[src/rtl/pattern_resp_pkg.sv]
// Shared types and constants for the pattern response MISR compactor.
package pattern_resp_pkg;

    // Control FSM states for the capture run
    typedef enum logic [1:0] {
        IDLE    = 2'd0,
        FLUSH   = 2'd1,
        CAPTURE = 2'd2,
        DONE    = 2'd3
    } state_e;

    // x^16 + x^14 + x^13 + x^11 + 1, Galois (right-shifting) form
    localparam logic [15:0] DEFAULT_POLY = 16'hB400;
    localparam logic [15:0] DEFAULT_SEED = 16'hFFFF;

    // Bit positions of the upstream output nets inside resp_in
    localparam int RESP_NETS         = 9;
    localparam int IDX_G42_1         = 8;
    localparam int IDX_N_572_1       = 7;
    localparam int IDX_N_573_1       = 6;
    localparam int IDX_N_549_1       = 5;
    localparam int IDX_N_569_1       = 4;
    localparam int IDX_ACVQN2_3      = 3;
    localparam int IDX_N_266_AND_0_3 = 2;
    localparam int IDX_ACVQN1_5      = 1;
    localparam int IDX_P6_5          = 0;

endpackage

[src/rtl/pattern_resp_misr_core.sv]
// Combinational next-state function of a Galois MISR. Kept separate so the
// feedback polynomial can be changed without touching the control FSM.
module misr_core
    import pattern_resp_pkg::*;
#(
    parameter int               SIG_W  = 16,
    parameter int               RESP_W = RESP_NETS,
    parameter logic [SIG_W-1:0] POLY   = DEFAULT_POLY
) (
    input  logic [SIG_W-1:0]  sig,
    input  logic [RESP_W-1:0] data,
    output logic [SIG_W-1:0]  sig_nxt
);

    logic [SIG_W-1:0] fb_term;

    // Shift right, fold in the taps when the LSB falls out, inject the data
    always_comb begin
        fb_term = sig[0] ? POLY : '0;
        sig_nxt = (sig >> 1) ^ fb_term ^ SIG_W'(data);
    end

endmodule

[src/rtl/pattern_resp_misr.sv]
// Response compactor: registers the upstream outputs, folds them into a MISR
// over a programmable window and hands the signature out via valid/ready.
// Optional build macro PATTERN_RESP_MISR_MASK_EN adds a resp_mask input that
// zeroes selected (X-prone) response bits before they reach the MISR.
module pattern_resp_misr
    import pattern_resp_pkg::*;
#(
    parameter int               RESP_W  = RESP_NETS,
    parameter int               SIG_W   = 16,
    parameter logic [SIG_W-1:0] POLY    = DEFAULT_POLY,
    parameter logic [SIG_W-1:0] SEED    = DEFAULT_SEED,
    parameter int               SETTLE  = 2,
    parameter int               WIN_LEN = 256
) (
    input  logic              blif_clk_net,
    input  logic              blif_reset_net,
    input  logic              start,
    input  logic [RESP_W-1:0] resp_in,
`ifdef PATTERN_RESP_MISR_MASK_EN
    input  logic [RESP_W-1:0] resp_mask,
`endif
    input  logic [SIG_W-1:0]  exp_sig,
    output logic              busy,
    output logic              sig_valid,
    input  logic              sig_ready,
    output logic [SIG_W-1:0]  sig_data,
    output logic              pass
);

    // Counter spans both the settle and capture phases and never wraps
    localparam int MAX_CNT = (WIN_LEN > SETTLE) ? WIN_LEN : SETTLE;
    localparam int CNT_W   = $clog2(MAX_CNT + 1);
    localparam int SET_M1  = (SETTLE > 0) ? SETTLE - 1 : 0;
    localparam int WIN_M1  = (WIN_LEN > 0) ? WIN_LEN - 1 : 0;
    localparam logic [CNT_W-1:0] SETTLE_LAST = SET_M1[CNT_W-1:0];
    localparam logic [CNT_W-1:0] WIN_LAST    = WIN_M1[CNT_W-1:0];

    state_e            state_q, state_d;
    logic [CNT_W-1:0]  cnt_q, cnt_d;
    logic [SIG_W-1:0]  sig_q, sig_d;
    logic [RESP_W-1:0] resp_q, resp_d;
    logic              sig_valid_q, sig_valid_d;
    logic [SIG_W-1:0]  sig_data_q, sig_data_d;
    logic              pass_q, pass_d;
    logic [RESP_W-1:0] inj;
    logic [SIG_W-1:0]  misr_nxt;
    logic              hs;

    assign hs = sig_valid_q & sig_ready;

    // Term injected into the MISR, optionally with masked bits forced to 0
    always_comb begin
`ifdef PATTERN_RESP_MISR_MASK_EN
        inj = resp_q & ~resp_mask;
`else
        inj = resp_q;
`endif
    end

    misr_core #(
        .SIG_W  (SIG_W),
        .RESP_W (RESP_W),
        .POLY   (POLY)
    ) u_misr_core (
        .sig     (sig_q),
        .data    (inj),
        .sig_nxt (misr_nxt)
    );

    // FSM state register
    always_ff @(posedge blif_clk_net or negedge blif_reset_net) begin
        if (!blif_reset_net) state_q <= IDLE;
        else                 state_q <= state_d;
    end

    // FSM next-state: start only honoured in IDLE, handshake closes DONE
    always_comb begin
        state_d = state_q;
        case (state_q)
            IDLE:    if (start) state_d = (SETTLE == 0) ? CAPTURE : FLUSH;
            FLUSH:   if (cnt_q == SETTLE_LAST) state_d = CAPTURE;
            CAPTURE: if (cnt_q == WIN_LAST) state_d = DONE;
            DONE:    if (hs) state_d = IDLE;
            default: state_d = IDLE;
        endcase
    end

    // FSM outputs
    always_comb begin
        busy = (state_q != IDLE);
    end

    // Counter and signature next-values per phase
    always_comb begin
        cnt_d = cnt_q;
        sig_d = sig_q;
        case (state_q)
            IDLE: begin
                cnt_d = '0;
                sig_d = SEED;
            end
            FLUSH: begin
                if (cnt_q == SETTLE_LAST) cnt_d = '0;
                else                      cnt_d = cnt_q + CNT_W'(1);
            end
            CAPTURE: begin
                sig_d = misr_nxt;
                if (cnt_q != WIN_LAST) cnt_d = cnt_q + CNT_W'(1);
            end
            default: ;
        endcase
    end

    // Output stage: signature, valid and pass registered one cycle into DONE;
    // pass re-evaluates exp_sig every DONE cycle
    always_comb begin
        resp_d      = resp_in;
        sig_valid_d = (state_q == DONE) && !hs;
        sig_data_d  = sig_valid_d ? sig_q : '0;
        pass_d      = sig_valid_d && (sig_q == exp_sig);
    end

    // Datapath and output registers
    always_ff @(posedge blif_clk_net or negedge blif_reset_net) begin
        if (!blif_reset_net) begin
            cnt_q       <= '0;
            sig_q       <= '0;
            resp_q      <= '0;
            sig_valid_q <= 1'b0;
            sig_data_q  <= '0;
            pass_q      <= 1'b0;
        end else begin
            cnt_q       <= cnt_d;
            sig_q       <= sig_d;
            resp_q      <= resp_d;
            sig_valid_q <= sig_valid_d;
            sig_data_q  <= sig_data_d;
            pass_q      <= pass_d;
        end
    end

    assign sig_valid = sig_valid_q;
    assign sig_data  = sig_data_q;
    assign pass      = pass_q;

endmodule

[config.mk]
export PLATFORM = ihp-sg13g2
export DESIGN_NAME = pattern_resp_misr
export DESIGN_NICKNAME = d
export VERILOG_FILES = /design/src/rtl/pattern_resp_pkg.sv /design/src/rtl/pattern_resp_misr_core.sv /design/src/rtl/pattern_resp_misr.sv
export SDC_FILE = /design/constraint.sdc
export NUM_CORES = 1
export LEC_CHECK = 0
export BUFFER_PORTS_ARGS = -buffer_cell sg13g2_buf_2
export CAP_MARGIN = 20
export CORE_ASPECT_RATIO = 0.8
export CORE_MARGIN = 35
export CORE_UTILIZATION = 60
export CTS_BUF_LIST = sg13g2_buf_2 sg13g2_buf_4 sg13g2_buf_8
export DETAILED_ROUTE_END_ITERATION = 7
export PLACE_DENSITY_LB_ADDON = 0.12
export REMOVE_ABC_BUFFERS = 1
export SYNTH_ARGS = -nofsm -noshare
export SYNTH_HDL_FRONTEND = slang
export SYNTH_HIERARCHICAL = 1
export SYNTH_SLANG_ARGS = --single-unit
[constraint.sdc]
create_clock -name blif_clk_net -period 1.4 [get_ports blif_clk_net]
set_input_delay 0.21 -clock blif_clk_net [delete_from_list [all_inputs] [get_ports blif_clk_net]]
set_output_delay 0.21 -clock blif_clk_net [all_outputs]
set_load 0.005 [all_outputs]
==> flow_summary.ini, run 1 <==
[timing]
hold_viol = 0
drv_fanout = 0
fin_setup_tns_ns = 0
period_share_pct = 81.5
worst_slew_pin_slew_ns = 0.252
hold_slack_ns = 0.0615
final.setup_skew_ns = 0.00467
finalSetupViolCount = 0
fmax_mhz = 876
min_period_ns = 1.14
rsz0062_at_grt = no
max-slew-margin-rel_pct = 90.0
slew_violations = 0

[pwr]
swShare_pct = 25.0
p_per_area_nw_per_um2 = 953
seqPwrFrac_pct = 62.6
combPwrFrac_pct = 26.0
ir_drop_uv = 9730
p_int_w = 0.00356
leakagePower_nw = 144
clkPwrFrac_pct = 11.4
finalPower_w = 0.00476
p_switching_w = 0.00119

[place]
dp_cells = 286
numPortBuffers = 47
place_congestion = 0.518
place.detailed.hpwl_mm = 6.40

[critical_path]
cp.arrival_ns = 0.93
worstPathRequired_ns = 1.19
crit_fanout = 8
crit_path_end_kind = output pin
path_class = register to output pin
cp-start-kind = register
reg2reg_slack_ns = 0.31

[layout]
drive_gt1_share_pct = 21.2
antenna_cells = 0
fin_util_pct = 73.1
area.growth.synth_to_final_pct = 14.7
instances_no_fill = 297
final_nets = 326

[synthesis]
synth-warning-count = 4
postSynthAreaPerCell_um2 = 19.0
syn_area_um2 = 4350
syn_inst = 229
synthDistinctLibCells = 28
ys_seq_area_share_pct = 60.8
ys_ff_latch = 54

[cts]
cts_setup_buffers = 0
clock_sinks = 54
cts_resized = 0
clock_latency_ns = 0.23
cts_tree = built
clock-root-buffer = buf_4
cts_made_buffers = 9
hold_buffers = 0
clockBufferDepth = 2
h-tree-depth = 3
clkTransAtPathRegs_ns = 0.05

[global_routing]
overflow = 0
grt_pass1_vias = 1741
grt_max_degree = 9
grt_first_pass_wirelength_mm = 11.9
grt_usage_pct = 4.48
antenna_found_initial = 0

[die]
coreArea_um2 = 6830
die-area_um2 = 24200
die_x_um = 165
core.rowCount = 19
start_util_pct = 63.8
die_h_um = 146
ios = 48
taps = 0

[outcome]
status = finished, final reports clean

[detailed_routing]
routedWlPerCell_um = 26.8
first_pass_iters = 4
drtIter0Drc = 126
drc = 0
wirelength_mm = 7.97
via_per_inst = 5.80
antenna_left = 0
num_vias = 1723

[hold_path]
hp-class = input pin to register

[job]
drv_cap = 0
==> cell usage in the layout, fill, tap and decap left out <==
cell / netlist / layout
a21oi_1: 9 / 9
a221oi_1: 5 / 5
a22oi_1: 16 / 16
and2_1: 17 / 17
and3_1: 1 / 1
and4_1: 1 / 1
buf_1: 7 / 18
buf_2: 3 / 49
buf_4: 0 / 9
dfrbpq_1: 54 / 54
inv_1: 38 / 40
mux4_1: 1 / 1
nand2_1: 5 / 5
nand2_2: 1 / 1
nand2b_1: 3 / 3
nand3_1: 4 / 4
nand3b_1: 1 / 1
nand4_1: 6 / 6
nor2_1: 6 / 6
nor2_2: 1 / 1
nor2b_1: 5 / 5
nor2b_2: 1 / 1
nor3_1: 5 / 5
nor4_1: 4 / 4
nor4_2: 1 / 1
o21ai_1: 5 / 5
or2_2: 1 / 1
xnor2_1: 12 / 12
xor2_1: 16 / 16
==> registers in the layout (all words and copies together) (netlist names) <==
name and flops:
cnt_q 9, sig_q 16, inj 9, pass 1, sig_data 16, sig_valid 1
state_q 2
==> worst paths after layout <==
| path | start | end | cells past startpoint |
|---|---|---|---|
| setup / recovery | state_q[0] | busy | 4 |
| hold reg to reg | sig_q[1] | sig_data[1] | 1 |
| min in group asynchronous | blif_reset_net | sig_q[7] | 1 |
| hold / removal | resp_in[5] | inj[5] | 1 |
| max in group asynchronous | blif_reset_net | sig_q[14] | 3 |
| setup reg to reg | cnt_q[4] | cnt_q[1] | 4 |
==> cells in the mapped netlist (all sizes together) <==
library cell / instances / area [um^2]
dfrbpq: 54 / 2650
inv: 38 / 207
and2: 17 / 154
a22oi: 16 / 174
xor2: 16 / 232
xnor2: 12 / 174
buf: 10 / 78.0
a21oi: 9 / 81.6
nor2: 7 / 54.4
nand2: 6 / 47.2
nand4: 6 / 65.3
nor2b: 6 / 58.1
a221oi: 5 / 72.6
nor3: 5 / 45.4
nor4: 5 / 65.3
o21ai: 5 / 45.4
nand3: 4 / 36.3
nand2b: 3 / 27.2
and3: 1 / 12.7
and4: 1 / 14.5
mux4: 1 / 38.1
nand3b: 1 / 12.7
or2: 1 / 10.9
==> cell families (layout without fill, tap and decap cells) <==
| logic type | Yosys count | in the layout | share of synthesized area (%) |
|---|---|---|---|
| XOR/XNOR | 28 | 28 | 9.34 |
| AO/OA/AOI/OAI | 35 | 35 | 8.57 |
| buffers and inverters | 48 | 116 | 6.55 |
| AND/OR/NAND/NOR | 63 | 63 | 13.9 |
| flip-flops | 54 | 54 | 60.8 |
| multiplexers | 1 | 1 | 0.875 |
==> per-stage QoR <==
step           cell area [um^2]  worst slack (ns)
2_1_floorplan              4270             0.225
3_3_place_gp               4850             0.352
3_5_place_dp               4850             0.313
4_1_cts                    4990             0.257
5_1_grt                    4990             0.177
6_report                   4990             0.258
==> metal layers <==
metal	vias up	part of all wire [%]	wire length [um]	track usage [%]
Metal2	756	48	3840	9.69
Metal4	0	2.7	215	0
Metal1	932	-	-	-
Metal3	35	49	3910	8.32
Metal5	-	0	0	0
==> layout make-up <==
type	count	area (um^2)
Multi-Input combinational cell	127	1420
Inverter	38	207
Fill cell	304	1830
Timing Repair Buffer	67	575
Clock inverter	2	10.9
Clock buffer	9	131
Sequential cell	54	2650
==> power by group through the flow <==
stage          Combinational (W)  Sequential [W]  Clock, W
2_1_floorplan           0.000709         0.00301         0
3_3_place_gp             0.00121         0.00300         0
3_5_place_dp             0.00125         0.00300         0
4_1_cts                  0.00126         0.00298  0.000555
5_1_grt                  0.00139         0.00301  0.000607
6_report                 0.00124         0.00297  0.000544
==> worst max-delay path, stage by stage, from the launching register on <==
cell      delay, ns
dfrbpq_1       0.19
buf_1          0.17
nor2_1         0.18
inv_1          0.08
buf_2          0.09
Note: power is estimated with default switching activity, not from simulation.
==> run 2, diff against run 1 <==
--- a/config.mk
+++ b/config.mk
@@ -5,11 +5,12 @@
 export SDC_FILE = /design/constraint.sdc
 export NUM_CORES = 1
 export LEC_CHECK = 0
+export ABC_AREA = 1
 export BUFFER_PORTS_ARGS = -buffer_cell sg13g2_buf_2
 export CAP_MARGIN = 20
 export CORE_ASPECT_RATIO = 0.8
 export CORE_MARGIN = 35
-export CORE_UTILIZATION = 60
+export CORE_UTILIZATION = 51
 export CTS_BUF_LIST = sg13g2_buf_2 sg13g2_buf_4 sg13g2_buf_8
 export DETAILED_ROUTE_END_ITERATION = 7
 export PLACE_DENSITY_LB_ADDON = 0.12
==> constraint.sdc (replaced) <==
create_clock -name blif_clk_net -period 1.05 [get_ports blif_clk_net]
set_input_delay 0.1575 -clock blif_clk_net [delete_from_list [all_inputs] [get_ports blif_clk_net]]
set_output_delay 0.1575 -clock blif_clk_net [all_outputs]
set_load 0.005 [all_outputs]
==> run 2 against run 1 <==
Sequential cell count stayed put. Non-clock buffer count up 25. Synthesized cell count grew 7.0%. Hold slack gained 0.12 ns. Clock-buffer cell count unchanged. Area after synthesis is 1.2% lower. Register-to-register slack worse by 0.31 ns. Global-route usage fell by 0.17 points. Cell area grew 5.8%. Clock skew barely moved. First-iteration DRC count shrank 37%.
==> flow_summary.ini, run 2 <==
[timing]
max-slew-margin-rel_pct = 90.6
final.setup_skew_ns = 0.00480
fin_setup_tns_ns = 0
hold_viol = 0
finalSetupViolCount = 0
drv_fanout = 0
rsz0062_at_grt = yes
worst_slew_pin_slew_ns = 0.236
fmax_mhz = 954
period_share_pct = 99.8
layout_setup_ws_ns = 0.00163
slew_violations = 0
min_period_ns = 1.05

[synthesis]
synth-warning-count = 4
yosys-top-cells-count = 54 x dfrbpq_1, 49 x inv_1, 24 x nand2_1
syn_area_um2 = 4300
synth_top_area_share_pct = 61.5
synthDistinctLibCells = 21
synth.most_common_cell = dfrbpq_1
yosys-top-cells-area = dfrbpq_1 62%, xor2_1 7.1%, inv_1 6.2%
syn_inst = 245
ys_seq_area_share_pct = 61.5
yosysTopAreaCell = dfrbpq_1
ys.flop_type = dfrbpq_1
ys_ff_latch = 54
postSynthAreaPerCell_um2 = 17.6

[cts]
clock_sinks = 54
clockBufferDepth = 2
cts_made_buffers = 9
h-tree-depth = 3
clkTransAtPathRegs_ns = 0.05
cts_tree = built
clock-root-buffer = buf_4
clock_latency_ns = 0.23

[layout]
final_common_cell = buf_2
area.growth.synth_to_final_pct = 22.8
antenna_cells = 0
final_nets = 368
layout_common_cells = 57 x buf_2, 50 x dfrbpq_1, 49 x inv_1
drive_gt1_share_pct = 23.9
fin_util_pct = 68.3

[detailed_routing]
via_per_inst = 5.32
drtIter0Drc = 80
num_vias = 1803
first_pass_iters = 4
routedWlPerCell_um = 25.0
antenna_left = 0
drc = 0
wirelength_mm = 8.47

[critical_path]
cp.arrival_ns = 1.16
timing.critical_path.mode_cell = nand3_1
max_stage_delay_ns = 0.20
crit_path_end_kind = register
cp-start-kind = register
crit_path_top_delay_cell = dfrbpq_2
path_class = register to register
worstPathRequired_ns = 1.17
path_cells = nand2_2 -> nor3_2 -> nand3_1 -> nor2b_2 -> nand3_1 -> nand2_2 -> nand3_1 -> nand2b_1
crit_fanout = 8

[outcome]
status = finished, final reports clean

[die]
die_h_um = 152
die_x_um = 173
ios = 48
taps = 0
core.rowCount = 20
die-area_um2 = 26300
coreArea_um2 = 7730
start_util_pct = 55.6

[pwr]
seqPwrFrac_pct = 62.0
p_switching_w = 0.00145
p_per_area_nw_per_um2 = 1110
p_int_w = 0.00440
leakagePower_nw = 185
ir_drop_uv = 16600
combPwrFrac_pct = 25.5
swShare_pct = 24.8
clkPwrFrac_pct = 12.5

[place]
numPortBuffers = 47
place_congestion = 0.510
place.detailed.hpwl_mm = 6.64
dp_slack_ns = -0.0383

[global_routing]
overflow = 0
grt_usage_pct = 4.32
grt_pass1_vias = 1919
grt_first_pass_wirelength_mm = 12.5
antenna_found_initial = 0
grt_max_degree = 9

[job]
drv_cap = 0

[hold_path]
hp-class = input pin to async pin
[run 2: cell count changes after synthesis, sizes merged, moves of 6 or more]
| cell | delta |
|---|---|
| nor2 | +16 |
| a21oi | -6 |
| and2 | -17 |
| xnor2 | -10 |
| nand3 | +8 |
| a22oi | +6 |
| inv | +11 |
| nand2 | +20 |
[run 2: timing repair]
item | 4_1_cts | 5_1_grt
gates resized for setup | 3 | 9
hold endpoints to repair | 8 | 1
hold buffers | 8 | 1
endpoints found under the setup margin | 8 | 14
pin swaps | 2 | 5
gates cloned | 0 | 0
setup buffers | 4 | 4
[run 2: critical path: cells and delay by family, from the launching register on]
family           cells  cell delay, ns
DFF                  1            0.20
and+or+nand+nor      8            0.72
[run 2: cells by family after synthesis]
group / count (synthesis) / synth area share [%]
AND/OR/NAND/NOR: 84 / 16.5
AO/OA/AOI/OAI: 26 / 6.40
flip-flops: 54 / 61.5
XOR/XNOR: 23 / 7.77
buffers and inverters: 58 / 7.81
[run 2: path summary, 6_finish.rpt]
check,cells after the start,slack [ns],end,from
setup / recovery,8,0.002,cnt_q[6],cnt_q[1]
hold / removal,1,0.18,sig_q[6],blif_reset_net
setup reg to reg,8,0.002,cnt_q[6],cnt_q[1]
hold reg to reg,2,0.31,sig_q[14],sig_q[15]
max in group asynchronous,3,0.55,sig_data[4],blif_reset_net
min in group blif_clk_net,4,0.21,pass,exp_sig[4]
[run 2: final cells by class]
type,count,area (um^2)
Clock inverter,2,10.9
Multi-Input combinational cell,133,1340
Fill cell,379,2450
Clock buffer,9,131
Inverter,49,270
Timing Repair Buffer,92,876
Sequential cell,54,2650
[run 2: layer usage]
| metal | share of wire, % | GRT usage, % | wire (um) |
|---|---|---|---|
| Metal3 | 48 | 8.16 | 4100 |
| Metal2 | 51 | 9.17 | 4310 |
| Metal4 | 0.76 | 0 | 64 |
| Metal5 | 0 | 0 | 0 |
[run 2: per-stage QoR]
step / power, W / area [um^2] / std cells / hold slack, ns
2_1_floorplan: 0.00442 / 4230 / 236 / 0.190
3_3_place_gp: 0.00506 / 4900 / 311 / 0.249
3_5_place_dp: 0.00508 / 4900 / 311 / 0.249
4_1_cts: 0.00584 / 5210 / 334 / 0.000604
5_1_grt: 0.00615 / 5280 / 339 / 0.167
6_report: 0.00585 / 5280 / 339 / 0.183
[run 2: power groups by stage]
stage	Clock, W	Sequential, W	Combinational [W]
2_1_floorplan	0	0.00369	0.000730
3_3_place_gp	0	0.00365	0.00141
3_5_place_dp	0	0.00366	0.00142
4_1_cts	0.000751	0.00363	0.00147
5_1_grt	0.000810	0.00366	0.00168
6_report	0.000729	0.00363	0.00149
==> run 3, diff against run 2 <==
--- a/config.mk
+++ b/config.mk
@@ -5,7 +5,6 @@
 export SDC_FILE = /design/constraint.sdc
 export NUM_CORES = 1
 export LEC_CHECK = 0
-export ABC_AREA = 1
 export BUFFER_PORTS_ARGS = -buffer_cell sg13g2_buf_2
 export CAP_MARGIN = 20
 export CORE_ASPECT_RATIO = 0.8
@@ -13,7 +12,7 @@
 export CORE_UTILIZATION = 51
 export CTS_BUF_LIST = sg13g2_buf_2 sg13g2_buf_4 sg13g2_buf_8
 export DETAILED_ROUTE_END_ITERATION = 7
-export PLACE_DENSITY_LB_ADDON = 0.12
+export PLACE_DENSITY = 0.79
 export REMOVE_ABC_BUFFERS = 1
 export SYNTH_ARGS = -nofsm -noshare
 export SYNTH_HDL_FRONTEND = slang
==> run 3 against run 2 <==
Combinational power is 23% higher. Global-route usage is 0.081 points lower. Hold slack lost 0.053 ns. Via count grew 1.8%. Die area is 0.69% higher. Clock-buffer cell count did not move. Critical path depth fell by 3. Worst setup slack gained 0.052 ns. Fmax rose by 5.2%.
==> flow_summary.ini, run 3 (synthesis results as in run 1) <==
[detailed_routing]
via_per_inst = 5.77
antenna_left = 0
drc = 0
routedWlPerCell_um = 27.0
top_layer = Metal4
metal3_length_mm = 3.68
wirelength_mm = 8.58
route.metal4.wl_um = 97
route.layer.metal2.wl_mm = 4.81
drtIter0Drc = 114
first_pass_iters = 4
num_vias = 1836

[critical_path]
worstPathRequired_ns = 1.15
crit_fanout = 5
reg2reg_slack_ns = 0.05
cp-start-kind = register
r2r_start = cnt_q[3]
max_stage_delay_ns = 0.21
path_buf_inv = 1
crit_path_end_kind = register
cp.arrival_ns = 1.10
r2r_end = cnt_q[2]
crit_start = cnt_q[3]
critPathTopFamily = simple AND/OR/NAND/NOR gates
crit_path_top_delay_cell = dfrbpq_2
path_cells = nand4_1 -> nor4_2 -> buf_2 -> o21ai_1 -> a221oi_1
path_class = register to register
reg2reg_depth = 5

[die]
ios = 48
die_h_um = 153
taps = 0
die_x_um = 173
core.rowCount = 21
coreArea_um2 = 8190
start_util_pct = 53.1
die-area_um2 = 26400

[global_routing]
grt_first_pass_wirelength_mm = 12.7
grt_max_degree = 9
grt_usage_pct = 4.24
overflow = 0
grt_pass1_vias = 1874
antenna_found_initial = 0

[cts]
clkTransAtPathRegs_ns = 0.05
cts_made_buffers = 9
clock_latency_ns = 0.24
clock-root-buffer = buf_4
clock_sinks = 54
clockBufferDepth = 2
cts_tree = built
h-tree-depth = 3

[place]
place.detailed.hpwl_mm = 6.55
numPortBuffers = 47
place_congestion = 0.500
dp_cells = 291

[timing]
drv_fanout = 0
fmax_mhz = 1000
hold_slack_ns = 0.131
hold_viol = 0
max-slew-margin-rel_pct = 92.0
finalSetupViolCount = 0
slew_violations = 0
min_period_ns = 0.997
worst_slew_pin_slew_ns = 0.200
final.setup_skew_ns = 0.00856
period_share_pct = 94.9

[layout]
drive_gt1_share_pct = 25.2
instances_no_fill = 318
antenna_cells = 0
area.growth.synth_to_final_pct = 22.0
final_common_cell = buf_2
final_nets = 347
layout_common_cells = 55 x buf_2, 48 x dfrbpq_1, 40 x inv_1

[pwr]
leakagePower_nw = 216
ir_drop_uv = 7800
p_per_area_nw_per_um2 = 1240
finalPower_w = 0.00658

[hold_path]
hp-class = input pin to register
min-delay-start = exp_sig[3]
hold_depth = 4
hold_end = pass

[job]
drv_cap = 0

[outcome]
status = finished, final reports clean
run 3: cell type report:
cell class | instances | area, um^2
Clock buffer | 9 | 131
Clock inverter | 2 | 10.9
Fill cell | 387 | 2880
Inverter | 38 | 207
Multi-Input combinational cell | 127 | 1440
Sequential cell | 54 | 2660
Timing Repair Buffer | 88 | 869
run 3: through the flow:
step           setup TNS (ns)  util (%)  worst slack (ns)  instance area (um^2)
2_1_floorplan           -1.15         -            -0.125                  4270
3_3_place_gp                0      60.4            0.0649                  4940
3_5_place_dp                0      60.4           0.00680                  4940
4_1_cts                     0      62.8            0.0139                  5140
5_1_grt               -0.0538      64.8           -0.0209                  5310
6_report                    0      64.8            0.0535                  5310
run 3: where the power goes:
part	internal [W]	switching [W]
combinational	0.000932	0.000909
sequential	0.00364	0.000347
clock	0.000322	0.000427
run 3: tightest hold or removal path, cell delays in order:
cell and delay, ns:
buf_2 0.06, xnor2_1 0.05, nand2_1 0.04, nor4_1 0.04
run 3: how the worst max path moves through the flow:
stage	end	slack [ns]	cells after the start
2_1_floorplan	pass	-0.12	4
3_3_place_gp	cnt_q[1]	0.06	4
3_5_place_dp	cnt_q[2]	0.007	4
4_1_cts	cnt_q[2]	0.01	5
5_1_grt	cnt_q[7]	-0.02	5
6_report	cnt_q[2]	0.05	5
run 3: repair_timing:
item	in CTS	in global routing
endpoints found under the setup margin	4	8
resized for setup	5	3
setup buffers	4	3
pin swaps	3	4
hold endpoints to repair	1	8
hold buffers	1	8
run 3: layer usage:
layer / global-route usage (%) / vias up
Metal2: 10.7 / 842
Metal1: - / 972
Metal5: 0 / -
Metal3: 6.70 / 22
Metal4: 0 / 0
